File: config.mk
export PLATFORM = ihp-sg13g2
export DESIGN_NAME = contador_param_flat
export DESIGN_NICKNAME = d
export VERILOG_FILES = /design/src/rtl/contador_param_if.sv /design/src/rtl/contador_param.sv /design/src/flat_wrapper.sv
export SDC_FILE = /design/constraint.sdc
export NUM_CORES = 1
export LEC_CHECK = 0
export ABC_AREA = 1
export BUFFER_PORTS_ARGS = -buffer_cell sg13g2_buf_2
export CAP_MARGIN = 10
export CELL_PAD_IN_SITES_DETAIL_PLACEMENT = 0
export CELL_PAD_IN_SITES_GLOBAL_PLACEMENT = 1
export CORE_AREA = 18 18 81 84
export DETAILED_ROUTE_END_ITERATION = 8
export DIE_AREA = 0 0 99 102
export PLACE_DENSITY = 0.64
export REMOVE_ABC_BUFFERS = 1
export SLEW_MARGIN = 20
export SYNTH_ARGS = -nofsm -noshare
export SYNTH_HDL_FRONTEND = slang
export SYNTH_SLANG_ARGS = --single-unit
File: constraint.sdc
create_clock -name C -period 0.8 [get_ports C]
set_clock_uncertainty 0.05 [all_clocks]
set_input_delay 0.08 -clock C [delete_from_list [all_inputs] [get_ports C]]
set_output_delay 0.08 -clock C [all_outputs]
set_load 0.03 [all_outputs]
File: src/rtl/contador_param_if.sv
// Control and status bundle for contador_param: count controls in, count state out.
interface contador_param_if #(
  parameter int WIDTH = 4
);
  logic             EN;
  logic             LD;
  logic [WIDTH-1:0] D;
  logic [1:0]       M;
  logic [WIDTH-1:0] Q;
  logic [WIDTH-1:0] G;
  logic             TC;
  logic             DIR;

  modport master (output EN, LD, D, M, input Q, G, TC, DIR);
  modport slave  (input EN, LD, D, M, output Q, G, TC, DIR);
endinterface

File: src/rtl/contador_param.sv
// Bounded, loadable modulo counter with up/down/bounce/hold modes, falling-edge
// clocked, with a combinational terminal-count flag and Gray-coded count copy.
module contador_param #(
  parameter int WIDTH   = 4,
  parameter int MIN     = 0,
  parameter int MAX     = 15,
  parameter int RST_VAL = 0
) (
  input  logic C,
  input  logic R,
  contador_param_if.slave bus
);

  typedef enum logic [1:0] {
    M_UP     = 2'b00,
    M_DOWN   = 2'b01,
    M_BOUNCE = 2'b10,
    M_HOLD   = 2'b11
  } mode_e;

  typedef enum logic {
    DIR_UP = 1'b0,
    DIR_DN = 1'b1
  } dir_e;

  localparam logic [WIDTH-1:0] MIN_V = WIDTH'(MIN);
  localparam logic [WIDTH-1:0] MAX_V = WIDTH'(MAX);
  localparam logic [WIDTH-1:0] RST_V = WIDTH'(RST_VAL);
  localparam logic [WIDTH-1:0] ONE   = WIDTH'(1);

  logic [WIDTH-1:0] q_q, q_d;
  dir_e             dir_q, dir_d;
  mode_e            mode;
  logic             below_min;
  logic             above_max;
  logic             at_end;
  logic [WIDTH-1:0] load_val;

  assign mode = mode_e'(bus.M);

  // Range checks on the load value exist only when the bound is not the
  // natural limit of the WIDTH-bit range, so no always-false compare is built.
  if (MIN > 0) begin : g_lo_chk
    assign below_min = (bus.D < MIN_V);
  end else begin : g_lo_none
    assign below_min = 1'b0;
  end

  if (MAX < (2 ** WIDTH) - 1) begin : g_hi_chk
    assign above_max = (bus.D > MAX_V);
  end else begin : g_hi_none
    assign above_max = 1'b0;
  end

  assign load_val = above_max ? MAX_V : (below_min ? MIN_V : bus.D);

  // Next count and direction: load, then enable gate, then mode step.
  always_comb begin
    q_d   = q_q;
    dir_d = dir_q;
    if (bus.LD) begin
      q_d = load_val;
    end else if (bus.EN) begin
      case (mode)
        M_UP: begin
          q_d   = (q_q == MAX_V) ? MIN_V : q_q + ONE;
          dir_d = DIR_UP;
        end
        M_DOWN: begin
          q_d   = (q_q == MIN_V) ? MAX_V : q_q - ONE;
          dir_d = DIR_DN;
        end
        M_BOUNCE: begin
          if (dir_q == DIR_UP) begin
            if (q_q == MAX_V) begin
              q_d   = MAX_V - ONE;
              dir_d = DIR_DN;
            end else begin
              q_d = q_q + ONE;
            end
          end else begin
            if (q_q == MIN_V) begin
              q_d   = MIN_V + ONE;
              dir_d = DIR_UP;
            end else begin
              q_d = q_q - ONE;
            end
          end
        end
        default: ;
      endcase
    end
  end

  // Count state register, stepped on the falling edge, async reset to RST_VAL.
  always_ff @(negedge C or posedge R) begin
    if (R) begin
      q_q   <= RST_V;
      dir_q <= DIR_UP;
    end else begin
      q_q   <= q_d;
      dir_q <= dir_d;
    end
  end

  // Endpoint detect: the next enabled step of the current mode wraps or reverses.
  always_comb begin
    at_end = 1'b0;
    case (mode)
      M_UP:     at_end = (q_q == MAX_V);
      M_DOWN:   at_end = (q_q == MIN_V);
      M_BOUNCE: at_end = (dir_q == DIR_UP) ? (q_q == MAX_V) : (q_q == MIN_V);
      default:  at_end = 1'b0;
    endcase
  end

  assign bus.Q   = q_q;
  assign bus.G   = q_q ^ (q_q >> 1);
  assign bus.DIR = dir_q;
  assign bus.TC  = ~R & bus.EN & ~bus.LD & at_end;

endmodule

File: src/flat_wrapper.sv
// flat-port wrapper written by rule: the top's interface ports become plain ports
module contador_param_flat 
#(
  parameter int WIDTH   = 4,
  parameter int MIN     = 0,
  parameter int MAX     = 15,
  parameter int RST_VAL = 0
)
  (C, R, bus_EN, bus_LD, bus_D, bus_M, bus_Q, bus_G, bus_TC, bus_DIR);
  contador_param_if #(.WIDTH(WIDTH)) bus_i ();
  input  logic C;
  input  logic R;
  input wire logic [$bits(bus_i.EN)-1:0] bus_EN;
  input wire logic [$bits(bus_i.LD)-1:0] bus_LD;
  input wire logic [$bits(bus_i.D)-1:0] bus_D;
  input wire logic [$bits(bus_i.M)-1:0] bus_M;
  output wire logic [$bits(bus_i.Q)-1:0] bus_Q;
  output wire logic [$bits(bus_i.G)-1:0] bus_G;
  output wire logic [$bits(bus_i.TC)-1:0] bus_TC;
  output wire logic [$bits(bus_i.DIR)-1:0] bus_DIR;
  assign bus_i.EN = bus_EN;
  assign bus_i.LD = bus_LD;
  assign bus_i.D = bus_D;
  assign bus_i.M = bus_M;
  assign bus_Q = bus_i.Q;
  assign bus_G = bus_i.G;
  assign bus_TC = bus_i.TC;
  assign bus_DIR = bus_i.DIR;
  contador_param #(.WIDTH(WIDTH), .MIN(MIN), .MAX(MAX), .RST_VAL(RST_VAL)) u_core (.C(C), .R(R), .bus(bus_i));
endmodule
After elaboration in Yosys (flattened, before gate mapping)
Cells that the tools add are included.

word-level totals
  RAM bits = 0
  memories = 0
  input port bits = 10
  latch bits = 0
  word-level logic and storage cells = 34
  flip-flop bits (word level) = 5
  bits in read-only memories = 0

operators by class
  multipliers = 0
  reductions and logical operators = 7
  eq/ne operators = 3
  shifts and indexed selects = 0
  mux-type cells = 14
  add/sub/neg operators = 2
  order comparisons = 0
  bitwise gates (word level) = 6
  divide/modulo/power cells = 0

operators with widths
  cell                                                  number
  two-way mux 4 bit                                     7
  case mux 4 bit (3 select lines)                       1
  case mux 1 bit (3 select lines)                       2
  adder 4 x 1 -> 4 bit (second input constant)          1
  equality test 4 bit (second input constant)           1
  logical NOT 4 bit                                     1
  two-way mux 1 bit                                     4
  nonzero test 4 bit                                    1
  subtractor 4 x 1 -> 4 bit (second input constant)     1
  XOR 4 x 3 -> 4 bit                                    1
  bitwise AND 1 bit                                     3
  AND reduction 3 bit                                   1
  nonzero test 3 bit                                    1
  equality test 2 x 1 -> 1 bit (second input constant)  1
  equality test 2 bit (second input constant)           1
  logical NOT 2 bit                                     1
  NOT 1 bit                                             2
  AND reduction 2 bit                                   1
  nonzero test 2 bit                                    1

Depth between registers and ports, before layout
Gate-level depths: netlist of run 1.

  word-level depth = 6
  depth in mapped cells = 9

==> flow_summary_export.csv, run 1 <==
group,metric,value,unit
detailed_routing,drc,0,
floorplan,die_h,102,um
setup_path,cp_max_fo,3,
clock_tree,cts_buffer_depth,2,
clock_tree,clk_latency,0.19,ns
sta,finalSetupViolations,15,
pwr,p_leak,151,nW
finish,diodes,0,
pwr,power_density,709,mW/mm^2
pwr,finalPower,1.29,mW
clock_tree,root_buffer,"buf_2",
floorplan,die_area,0.0101,mm^2
setup_path,slowest_delay,0.20,ns
setup_path,path_cells,"nor2_2 -> nand2_2 -> nand2b_1 -> a21oi_2 -> buf_8",
floorplan,die_x,99,um
global_route,grt_util_all_layers,0.0396,
logic_synthesis,synth_cells,84,
setup_path,cp.arrival,1.21,ns
outcome,status,"finished, violations left",
floorplan,initial_core_util,0.227,
clock_tree,cts_buffers,3,
setup_path,setup.worst_path.class,"reg2out",
placement,placed_area,0.00130,mm^2
setup_path,crit_slowest_cell,"dfrbpq_2",
detailed_routing,drtIter0Drc,30,
global_route,antenna_found_initial,0,
detailed_routing,wl_metal3,1080,um
logic_synthesis,ys_warn_count,1,
worst_hold_path,hold_end,"u_core.bus.Q[3]$_DFFE_NP0P_",
sta,hold_viol_final,0,
detailed_routing,dr_wl_metal4,42,um
detailed_routing,wl_per_cell,17.7,um
clock_tree,cts.sinks,5,
logic_synthesis,synthTopCellsByArea,"dfrbpq_1 (27%), nand2_1 (22%), nand2_2 (6.0%)",
outcome,violations,"setup timing",
finish,final_core_util,0.453,
logic_synthesis,synth.top_cell.area_share,0.269,
setup_path,r2r_cells,9,
detailed_routing,first_pass_iters,4,
logic_synthesis,netlist_area,909,um^2
sta,drv_fanout,0,
pwr,vdd_drop_max,6110,uV
finish,final_cell_mix,"buf_1 (34), nand2_1 (25), buf_8 (16)",
clock_tree,path_clk_slew,0.03,ns
clock_tree,cts_tree,"built",
clock_tree,h-tree-depth,1,
finish,drive_gt1_frac,0.353,
finish,final_cells,153,
worst_hold_path,hold_start,"u_core.bus.Q[3]$_DFFE_NP0P_",
finish,layout.nets,164,
sta,holdWs,0.406,ns
floorplan,ios,20,
detailed_routing,wl,2710,um
worst_hold_path,hold_depth,4,
logic_synthesis,syn-mean-instance-area,10.8,um^2
setup_path,reg2reg_to,"u_core.bus.Q[1]$_DFFE_NP0P_",
placement,dp_cells,133,
placement,place_ws,-0.439,ns
finish,design_area,0.00182,mm^2
global_route,grt_pass1_vias,766,
detailed_routing,vias_per_cell,4.61,
floorplan,fp-row-count,17,
run,maxCapViolCount,0,
logic_synthesis,ys_seq_elements,5,
global_route,grt-ovfl-total,0,
floorplan,taps,0,
finish,num-fill-cells,272,
sta,worst_slack,-0.545,ns
logic_synthesis,seq_area_frac_synth,0.269,
detailed_routing,wirelength_metal2,1580,um
setup_path,crit_required,0.67,ns
placement,portBuffers,19,
global_route,grt_pass1_wl,4440,um
sta,worst_pin_slew,0.159,ns
detailed_routing,ant_nets,0,
sta,setup_tns,-4.83,ns
global_route,grt_max_degree,9,
placement,gp_congestion,0.452,
floorplan,core-area,0.00401,mm^2
sta,maxSlewViolCount,0,
setup_path,cp-start-kind,"register",
setup_path,r2r_slack,-0.20,ns
worst_hold_path,hold_path_class,"reg2reg",
sta,slew_headroom,0.937,
setup_path,cpLargestDelayFamily,"simple AND/OR/NAND/NOR gates",
setup_path,crit_buf_inv,1,
sta,rsz0062_at_grt,"true",
finish,final_common_cell,"buf_1",
finish,area_delta_synth_final,99.8,%
setup_path,cp-end-kind,"output port",
detailed_routing,num_vias,705,
logic_synthesis,synth_area_leader_cell,"dfrbpq_1",
setup_path,timing.rr.start,"u_core.bus.Q[0]$_DFFE_NP0P_",
logic_synthesis,yosysUniqueCellTypes,19,
placement,hpwl,2040,um
## state kept, by name, indices dropped and copies added, names as in the netlist
register / flops
u_core.bus.Q: 4
u_core.bus.DIR: 1
## worst min-delay path: stages (launching register included)
cell	delay, ns
dfrbpq_2	0.21
buf_1	0.08
buf_1	0.06
nand2_1	0.04
nand2_1	0.04
## area by class of cell
cell class	instances	area [um^2]	share of cell area
repair buffers	62	811	0.447
inverters	8	56.2	0.0310
clock inverters	6	32.7	0.0180
flip-flops and latches	5	254	0.140
multi-input cells	69	635	0.350
clock buffers	3	27.2	0.0150
## per-layer routing
layer | GRT usage | vias to the layer above | share of wire
Metal1 | - | 403 | -
Metal2 | 0.102 | 296 | 0.58
Metal3 | 0.0606 | 6 | 0.40
Metal4 | 0 | 0 | 0.016
Metal5 | 0 | - | 0
## report_power, final
| part | internal [mW] | switching [mW] |
|---|---|---|
| Clock | 0.0969 | 0.101 |
| Sequential | 0.391 | 0.0304 |
| Combinational | 0.385 | 0.283 |
## logic make-up after synthesis
logic type / after synthesis / share of synthesized area
AO/OA/AOI/OAI: 8 / 0.0838
flip-flops: 5 / 0.269
XOR/XNOR: 3 / 0.0479
buffers and inverters: 10 / 0.0679
AND/OR/NAND/NOR: 58 / 0.531
## synth_stat cells (all sizes together)
library cell,instances
nor2b,4
nand3b,1
o21ai,4
nand2,33
buf,1
a22oi,2
nand2b,4
nor3,1
a21oi,2
nand3,5
and2,1
inv,9
xnor2,1
dfrbpq,5
nor2,9
xor2,2
## what timing repair did
action / CTS / global route
resized for setup: 37 / 18
pin swaps: 10 / 7
setup buffers: 6 / 9
setup endpoints to repair: 15 / 15
hold buffers: 0 / 0
## worst max-delay path by stage
stage / start / to / slack (ns) / cells after the start
CTS: u_core.bus.DIR$_DFFE_NP0P_ / bus_TC / -0.54 / 5
global route: u_core.bus.DIR$_DFFE_NP0P_ / bus_TC / -0.64 / 5
detailed placement: bus_M[1] / u_core.bus.Q[0]$_DFFE_NP0P_ / -0.44 / 6
finish: u_core.bus.Q[2]$_DFFE_NP0P_ / bus_TC / -0.54 / 5
floorplan: u_core.bus.Q[3]$_DFFE_NP0P_ / bus_TC / -0.62 / 4
global placement: bus_M[1] / u_core.bus.Q[0]$_DFFE_NP0P_ / -0.43 / 6
(Power assumes the default switching activity.)
==> run 2: changes to the inputs <==
--- a/config.mk
+++ b/config.mk
@@ -7,7 +7,7 @@
 export LEC_CHECK = 0
 export ABC_AREA = 1
 export BUFFER_PORTS_ARGS = -buffer_cell sg13g2_buf_2
-export CAP_MARGIN = 10
+export CAP_MARGIN = 20
 export CELL_PAD_IN_SITES_DETAIL_PLACEMENT = 0
 export CELL_PAD_IN_SITES_GLOBAL_PLACEMENT = 1
 export CORE_AREA = 18 18 81 84
@@ -19,3 +19,4 @@
 export SYNTH_ARGS = -nofsm -noshare
 export SYNTH_HDL_FRONTEND = slang
 export SYNTH_SLANG_ARGS = --single-unit
+export TNS_END_PERCENT = 10
==> flow_summary_export.csv, run 2 (synthesis gave the netlist of run 1 again) <==
group,metric,value,unit
detailed_routing,drtIter0Drc,29,
global_route,grt_util_all_layers,0.0389,
finish,area_delta_synth_final,80.8,%
finish,final_cell_mix,"buf_1 (28), nand2_1 (25), buf_2 (15)",
floorplan,ios,20,
pwr,p_leak,157,nW
placement,gp_congestion,0.452,
pwr,power_frac_seq,0.359,
setup_path,cp-end-kind,"output port",
outcome,status,"finished, violations left",
clock_tree,cts.sinks,5,
clock_tree,cts_buffer_depth,2,
sta,drv_fanout,0,
floorplan,die_h,102,um
sta,holdWs,0.332,ns
detailed_routing,wl,2530,um
setup_path,crit_required,0.67,ns
detailed_routing,drc,0,
sta,worst_pin_slew,0.159,ns
placement,hpwl,2040,um
setup_path,timing.rr.start,"u_core.bus.Q[0]$_DFFE_NP0P_",
detailed_routing,wl_per_cell,17.7,um
worst_hold_path,hold_start,"u_core.bus.Q[3]$_DFFE_NP0P_",
finish,final_common_cell,"buf_1",
floorplan,initial_core_util,0.227,
placement,portBuffers,19,
detailed_routing,first_pass_iters,4,
clock_tree,root_buffer,"buf_2",
global_route,grt_max_degree,9,
finish,largest_reg_flops,4,
clock_tree,path_clk_slew,0.03,ns
clock_tree,cts_buffers,3,
finish,drive_gt1_frac,0.350,
sta,slew_headroom,0.937,
floorplan,taps,0,
pwr,switching_share,0.333,
pwr,vdd_drop_max,4640,uV
setup_path,cp-start-kind,"register",
clock_tree,clk_latency,0.18,ns
floorplan,core-area,0.00401,mm^2
floorplan,fp-row-count,17,
global_route,grt_pass1_wl,4360,um
setup_path,reg2reg_to,"u_core.bus.Q[2]$_DFFE_NP0P_",
pwr,switching_power,0.390,mW
pwr,p_int,0.779,mW
clock_tree,h-tree-depth,1,
finish,diodes,0,
pwr,power_density,711,mW/mm^2
detailed_routing,num_vias,663,
sta,hold_viol_final,0,
worst_hold_path,hold_depth,3,
setup_path,r2r_cells,9,
worst_hold_path,hold_end,"u_core.bus.Q[3]$_DFFE_NP0P_",
setup_path,cp_max_fo,3,
global_route,grt_pass1_vias,741,
pwr,finalPower,1.17,mW
setup_path,cp.arrival,1.21,ns
pwr,power_frac_comb,0.472,
sta,maxSlewViolCount,0,
sta,rsz0062_at_grt,"true",
global_route,grt-ovfl-total,0,
clock_tree,cts_tree,"built",
setup_path,r2r_slack,-0.11,ns
outcome,violations,"setup timing",
sta,worst_slack,-0.540,ns
global_route,antenna_found_initial,0,
detailed_routing,ant_nets,0,
finish,layout.nets,154,
worst_hold_path,hold_path_class,"reg2reg",
floorplan,die_x,99,um
setup_path,setup.worst_path.class,"reg2out",
floorplan,die_area,0.0101,mm^2
sta,finalSetupViolations,15,
detailed_routing,vias_per_cell,4.64,
pwr,clock_power_share,0.169,
run,maxCapViolCount,0,
[run 2: how the worst max path moves through the flow]
stage,startpoint,end,slack [ns]
after floorplan,u_core.bus.Q[3]$_DFFE_NP0P_,bus_TC,-0.62
after global placement,bus_M[1],u_core.bus.Q[0]$_DFFE_NP0P_,-0.43
after detailed placement,bus_M[1],u_core.bus.Q[0]$_DFFE_NP0P_,-0.44
after global routing,u_core.bus.DIR$_DFFE_NP0P_,bus_TC,-0.64
final,u_core.bus.Q[2]$_DFFE_NP0P_,bus_TC,-0.54
after CTS,u_core.bus.DIR$_DFFE_NP0P_,bus_TC,-0.54
[run 2: repair_timing]
action / 4_1_cts / 5_1_grt
setup buffers: 2 / 0
setup endpoints to repair: 15 / 15
hold buffers: 0 / 0
gates resized for setup: 30 / 11
pin swaps: 8 / 4
[run 2: final cells by class]
class,instances,area [um^2]
fill,281,2370
timing repair buffer,52,639
multi-input combinational,69,635
sequential,5,254
inverter,8,56.2
clock inverter,6,32.7
clock buffer,3,27.2
[run 2: per-layer routing]
layer / up-vias / routed length [um] / global-route usage
Metal1: 385 / - / -
Metal2: 274 / 1470 / 0.0997
Metal3: 4 / 1040 / 0.0598
Metal4: 0 / 17 / 0
Metal5: - / 0 / 0
[run 2: power by group through the flow]
stage          Combinational (mW)  Clock [mW]  Sequential (mW)
6_report                    0.552       0.197            0.420
5_1_grt                     0.604       0.239            0.422
4_1_cts                     0.483       0.202            0.416
3_5_place_dp                0.418      0.0314            0.409
3_3_place_gp                0.419      0.0314            0.407
2_1_floorplan               0.185      0.0314            0.458
[run 2: critical path, cell delays in order (launching register included)]
cell	delay, ns
dfrbpq_2	0.20
nor2_2	0.08
nand2_2	0.07
nand2b_1	0.10
a21oi_2	0.08
buf_8	0.10
[run 2: per-stage QoR]
step | cells | util | worst slack, ns | instance area [um^2] | TNS (ns)
floorplan | 83 | - | -0.618 | 902 | -3.21
global placement | 133 | 0.325 | -0.429 | 1300 | -4.93
detailed placement | 133 | 0.325 | -0.439 | 1300 | -5.08
CTS | 143 | 0.385 | -0.542 | 1540 | -4.95
global route | 143 | 0.410 | -0.641 | 1640 | -5.57
finish | 143 | 0.410 | -0.540 | 1640 | -4.76
==> run 3: changes to the inputs <==
--- a/config.mk
+++ b/config.mk
@@ -11,6 +11,7 @@
 export CELL_PAD_IN_SITES_DETAIL_PLACEMENT = 0
 export CELL_PAD_IN_SITES_GLOBAL_PLACEMENT = 1
 export CORE_AREA = 18 18 81 84
+export CTS_BUF_LIST = sg13g2_buf_8
 export DETAILED_ROUTE_END_ITERATION = 8
 export DIE_AREA = 0 0 99 102
 export PLACE_DENSITY = 0.64
==> flow_summary_export.csv, run 3 (synthesis gave the netlist of run 1 again) <==
group,metric,value,unit
setup_path,cp_max_fo,3,
setup_path,slowest_delay,0.19,ns
floorplan,die_x,99,um
floorplan,taps,0,
worst_hold_path,hold_path_class,"reg2reg",
pwr,finalPower,1.40,mW
pwr,clock_power_share,0.303,
floorplan,die_area,0.0101,mm^2
detailed_routing,wl_per_cell,17.7,um
setup_path,r2r_cells,9,
setup_path,r2r_slack,-0.11,ns
sta,worst_pin_slew,0.158,ns
pwr,power_frac_comb,0.396,
global_route,grt-ovfl-total,0,
setup_path,setup.worst_path.class,"reg2out",
sta,maxSlewViolCount,0,
finish,final_cell_mix,"buf_1 (28), nand2_1 (25), inv_1 (13), buf_8 (13), buf_2 (12)",
sta,holdWs,0.332,ns
detailed_routing,first_pass_iters,4,
setup_path,timing.rr.start,"u_core.bus.Q[0]$_DFFE_NP0P_",
worst_hold_path,hold_start,"u_core.bus.Q[3]$_DFFE_NP0P_",
clock_tree,cts_buffers,3,
global_route,grt_max_degree,9,
global_route,grt_util_all_layers,0.0389,
finish,diodes,0,
finish,drive_gt1_frac,0.350,
clock_tree,path_clk_slew,0.03,ns
setup_path,path_cells,"nand3_1 -> nand2_2 -> nand2b_1 -> a21oi_2 -> buf_8",
floorplan,fp-row-count,17,
outcome,status,"finished, violations left",
outcome,violations,"setup timing",
pwr,vdd_drop_max,4650,uV
detailed_routing,vias_per_cell,4.64,
detailed_routing,drtIter0Drc,22,
floorplan,die_h,102,um
floorplan,ios,20,
worst_hold_path,hold_depth,3,
detailed_routing,wl,2540,um
setup_path,cp-start-kind,"register",
setup_path,cp-end-kind,"output port",
setup_path,cp.arrival,1.19,ns
global_route,grt_pass1_wl,4320,um
finish,area_delta_synth_final,85.6,%
pwr,power_density,828,mW/mm^2
global_route,antenna_found_initial,0,
placement,place_ws,-0.439,ns
floorplan,initial_core_util,0.227,
clock_tree,cts.sinks,5,
sta,rsz0062_at_grt,"true",
detailed_routing,ant_nets,0,
detailed_routing,num_vias,664,
clock_tree,h-tree-depth,1,
setup_path,crit_required,0.67,ns
setup_path,reg2reg_to,"u_core.bus.Q[2]$_DFFE_NP0P_",
pwr,p_leak,156,nW
clock_tree,cts_tree,"built",
clock_tree,postCtsHoldBufs,0,
worst_hold_path,hold_end,"u_core.bus.Q[3]$_DFFE_NP0P_",
sta,finalSetupViolations,15,
sta,drv_fanout,0,
pwr,p_int,0.981,mW
global_route,grt_pass1_vias,732,
pwr,power_frac_seq,0.301,
placement,hpwl,2040,um
placement,portBuffers,19,
pwr,switching_share,0.298,
setup_path,cp-startpoint,"u_core.bus.DIR$_DFFE_NP0P_",
placement,gp_congestion,0.452,
run,maxCapViolCount,0,
clock_tree,cts_buffer_depth,2,
finish,largest_reg_flops,4,
finish,layout.nets,154,
pwr,switching_power,0.416,mW
detailed_routing,drc,0,
setup_path,crit_slowest_cell,"dfrbpq_2",
clock_tree,root_buffer,"buf_8",
floorplan,core-area,0.00401,mm^2
sta,hold_viol_final,0,
sta,worst_slack,-0.522,ns
finish,final_common_cell,"buf_1",
sta,slew_headroom,0.937,
clock_tree,clk_latency,0.17,ns
run 3: cell count changes in the layout (fill, tap and decap cells not counted):
cell / previous run / this run
buf_2: 15 / 12
buf_8: 10 / 13
run 3: cell type report:
| cell class | count | area [um^2] |
|---|---|---|
| inverter | 8 | 56.2 |
| fill | 275 | 2320 |
| multi-input combinational | 69 | 635 |
| timing repair buffer | 52 | 639 |
| clock inverter | 6 | 32.7 |
| clock buffer | 3 | 70.8 |
| sequential | 5 | 254 |
run 3: power groups by stage:
stage,combinational [mW],sequential (mW),clock [mW]
after detailed placement,0.418,0.409,0.0314
final,0.554,0.420,0.424
after global routing,0.604,0.423,0.464
after global placement,0.419,0.407,0.0314
after CTS,0.498,0.418,0.425
after floorplan,0.185,0.458,0.0314
run 3: worst max-delay path by stage:
| stage | to | slack (ns) | cells past startpoint |
|---|---|---|---|
| finish | bus_TC | -0.52 | 5 |
| global route | bus_TC | -0.61 | 5 |
| CTS | bus_TC | -0.52 | 5 |
| detailed placement | u_core.bus.Q[0]$_DFFE_NP0P_ | -0.44 | 6 |
| global placement | u_core.bus.Q[0]$_DFFE_NP0P_ | -0.43 | 6 |
| floorplan | bus_TC | -0.62 | 4 |
run 3: repair_timing:
| action | in CTS | in global routing |
|---|---|---|
| endpoints found under the setup margin | 15 | 15 |
| pin swaps | 9 | 1 |
| gates resized for setup | 32 | 9 |
| hold endpoints to repair | 0 | 0 |
| setup buffers | 2 | 0 |
run 3: stage by stage:
| stage | TNS (ns) | util | instance area, um^2 | cells |
|---|---|---|---|---|
| 2_1_floorplan | -3.21 | - | 902 | 83 |
| 3_3_place_gp | -4.93 | 0.325 | 1300 | 133 |
| 3_5_place_dp | -5.08 | 0.325 | 1300 | 133 |
| 4_1_cts | -4.80 | 0.402 | 1610 | 143 |
| 5_1_grt | -5.42 | 0.421 | 1690 | 143 |
| 6_report | -4.66 | 0.421 | 1690 | 143 |
run 3: per-layer routing:
layer / vias up / track usage / share of wire / routed length (um)
Metal5: - / 0 / 0 / 0
Metal4: 0 / 0 / 0.012 / 30
Metal3: 6 / 0.0595 / 0.41 / 1040
Metal2: 273 / 0.100 / 0.58 / 1460
Metal1: 385 / - / - / -
run 3: critical path, delay by kind of cell (launching register included):
kind	cells	cell delay, ns
compound gates	1	0.08
flops	1	0.19
buf+inv	1	0.10
simple gates	3	0.24
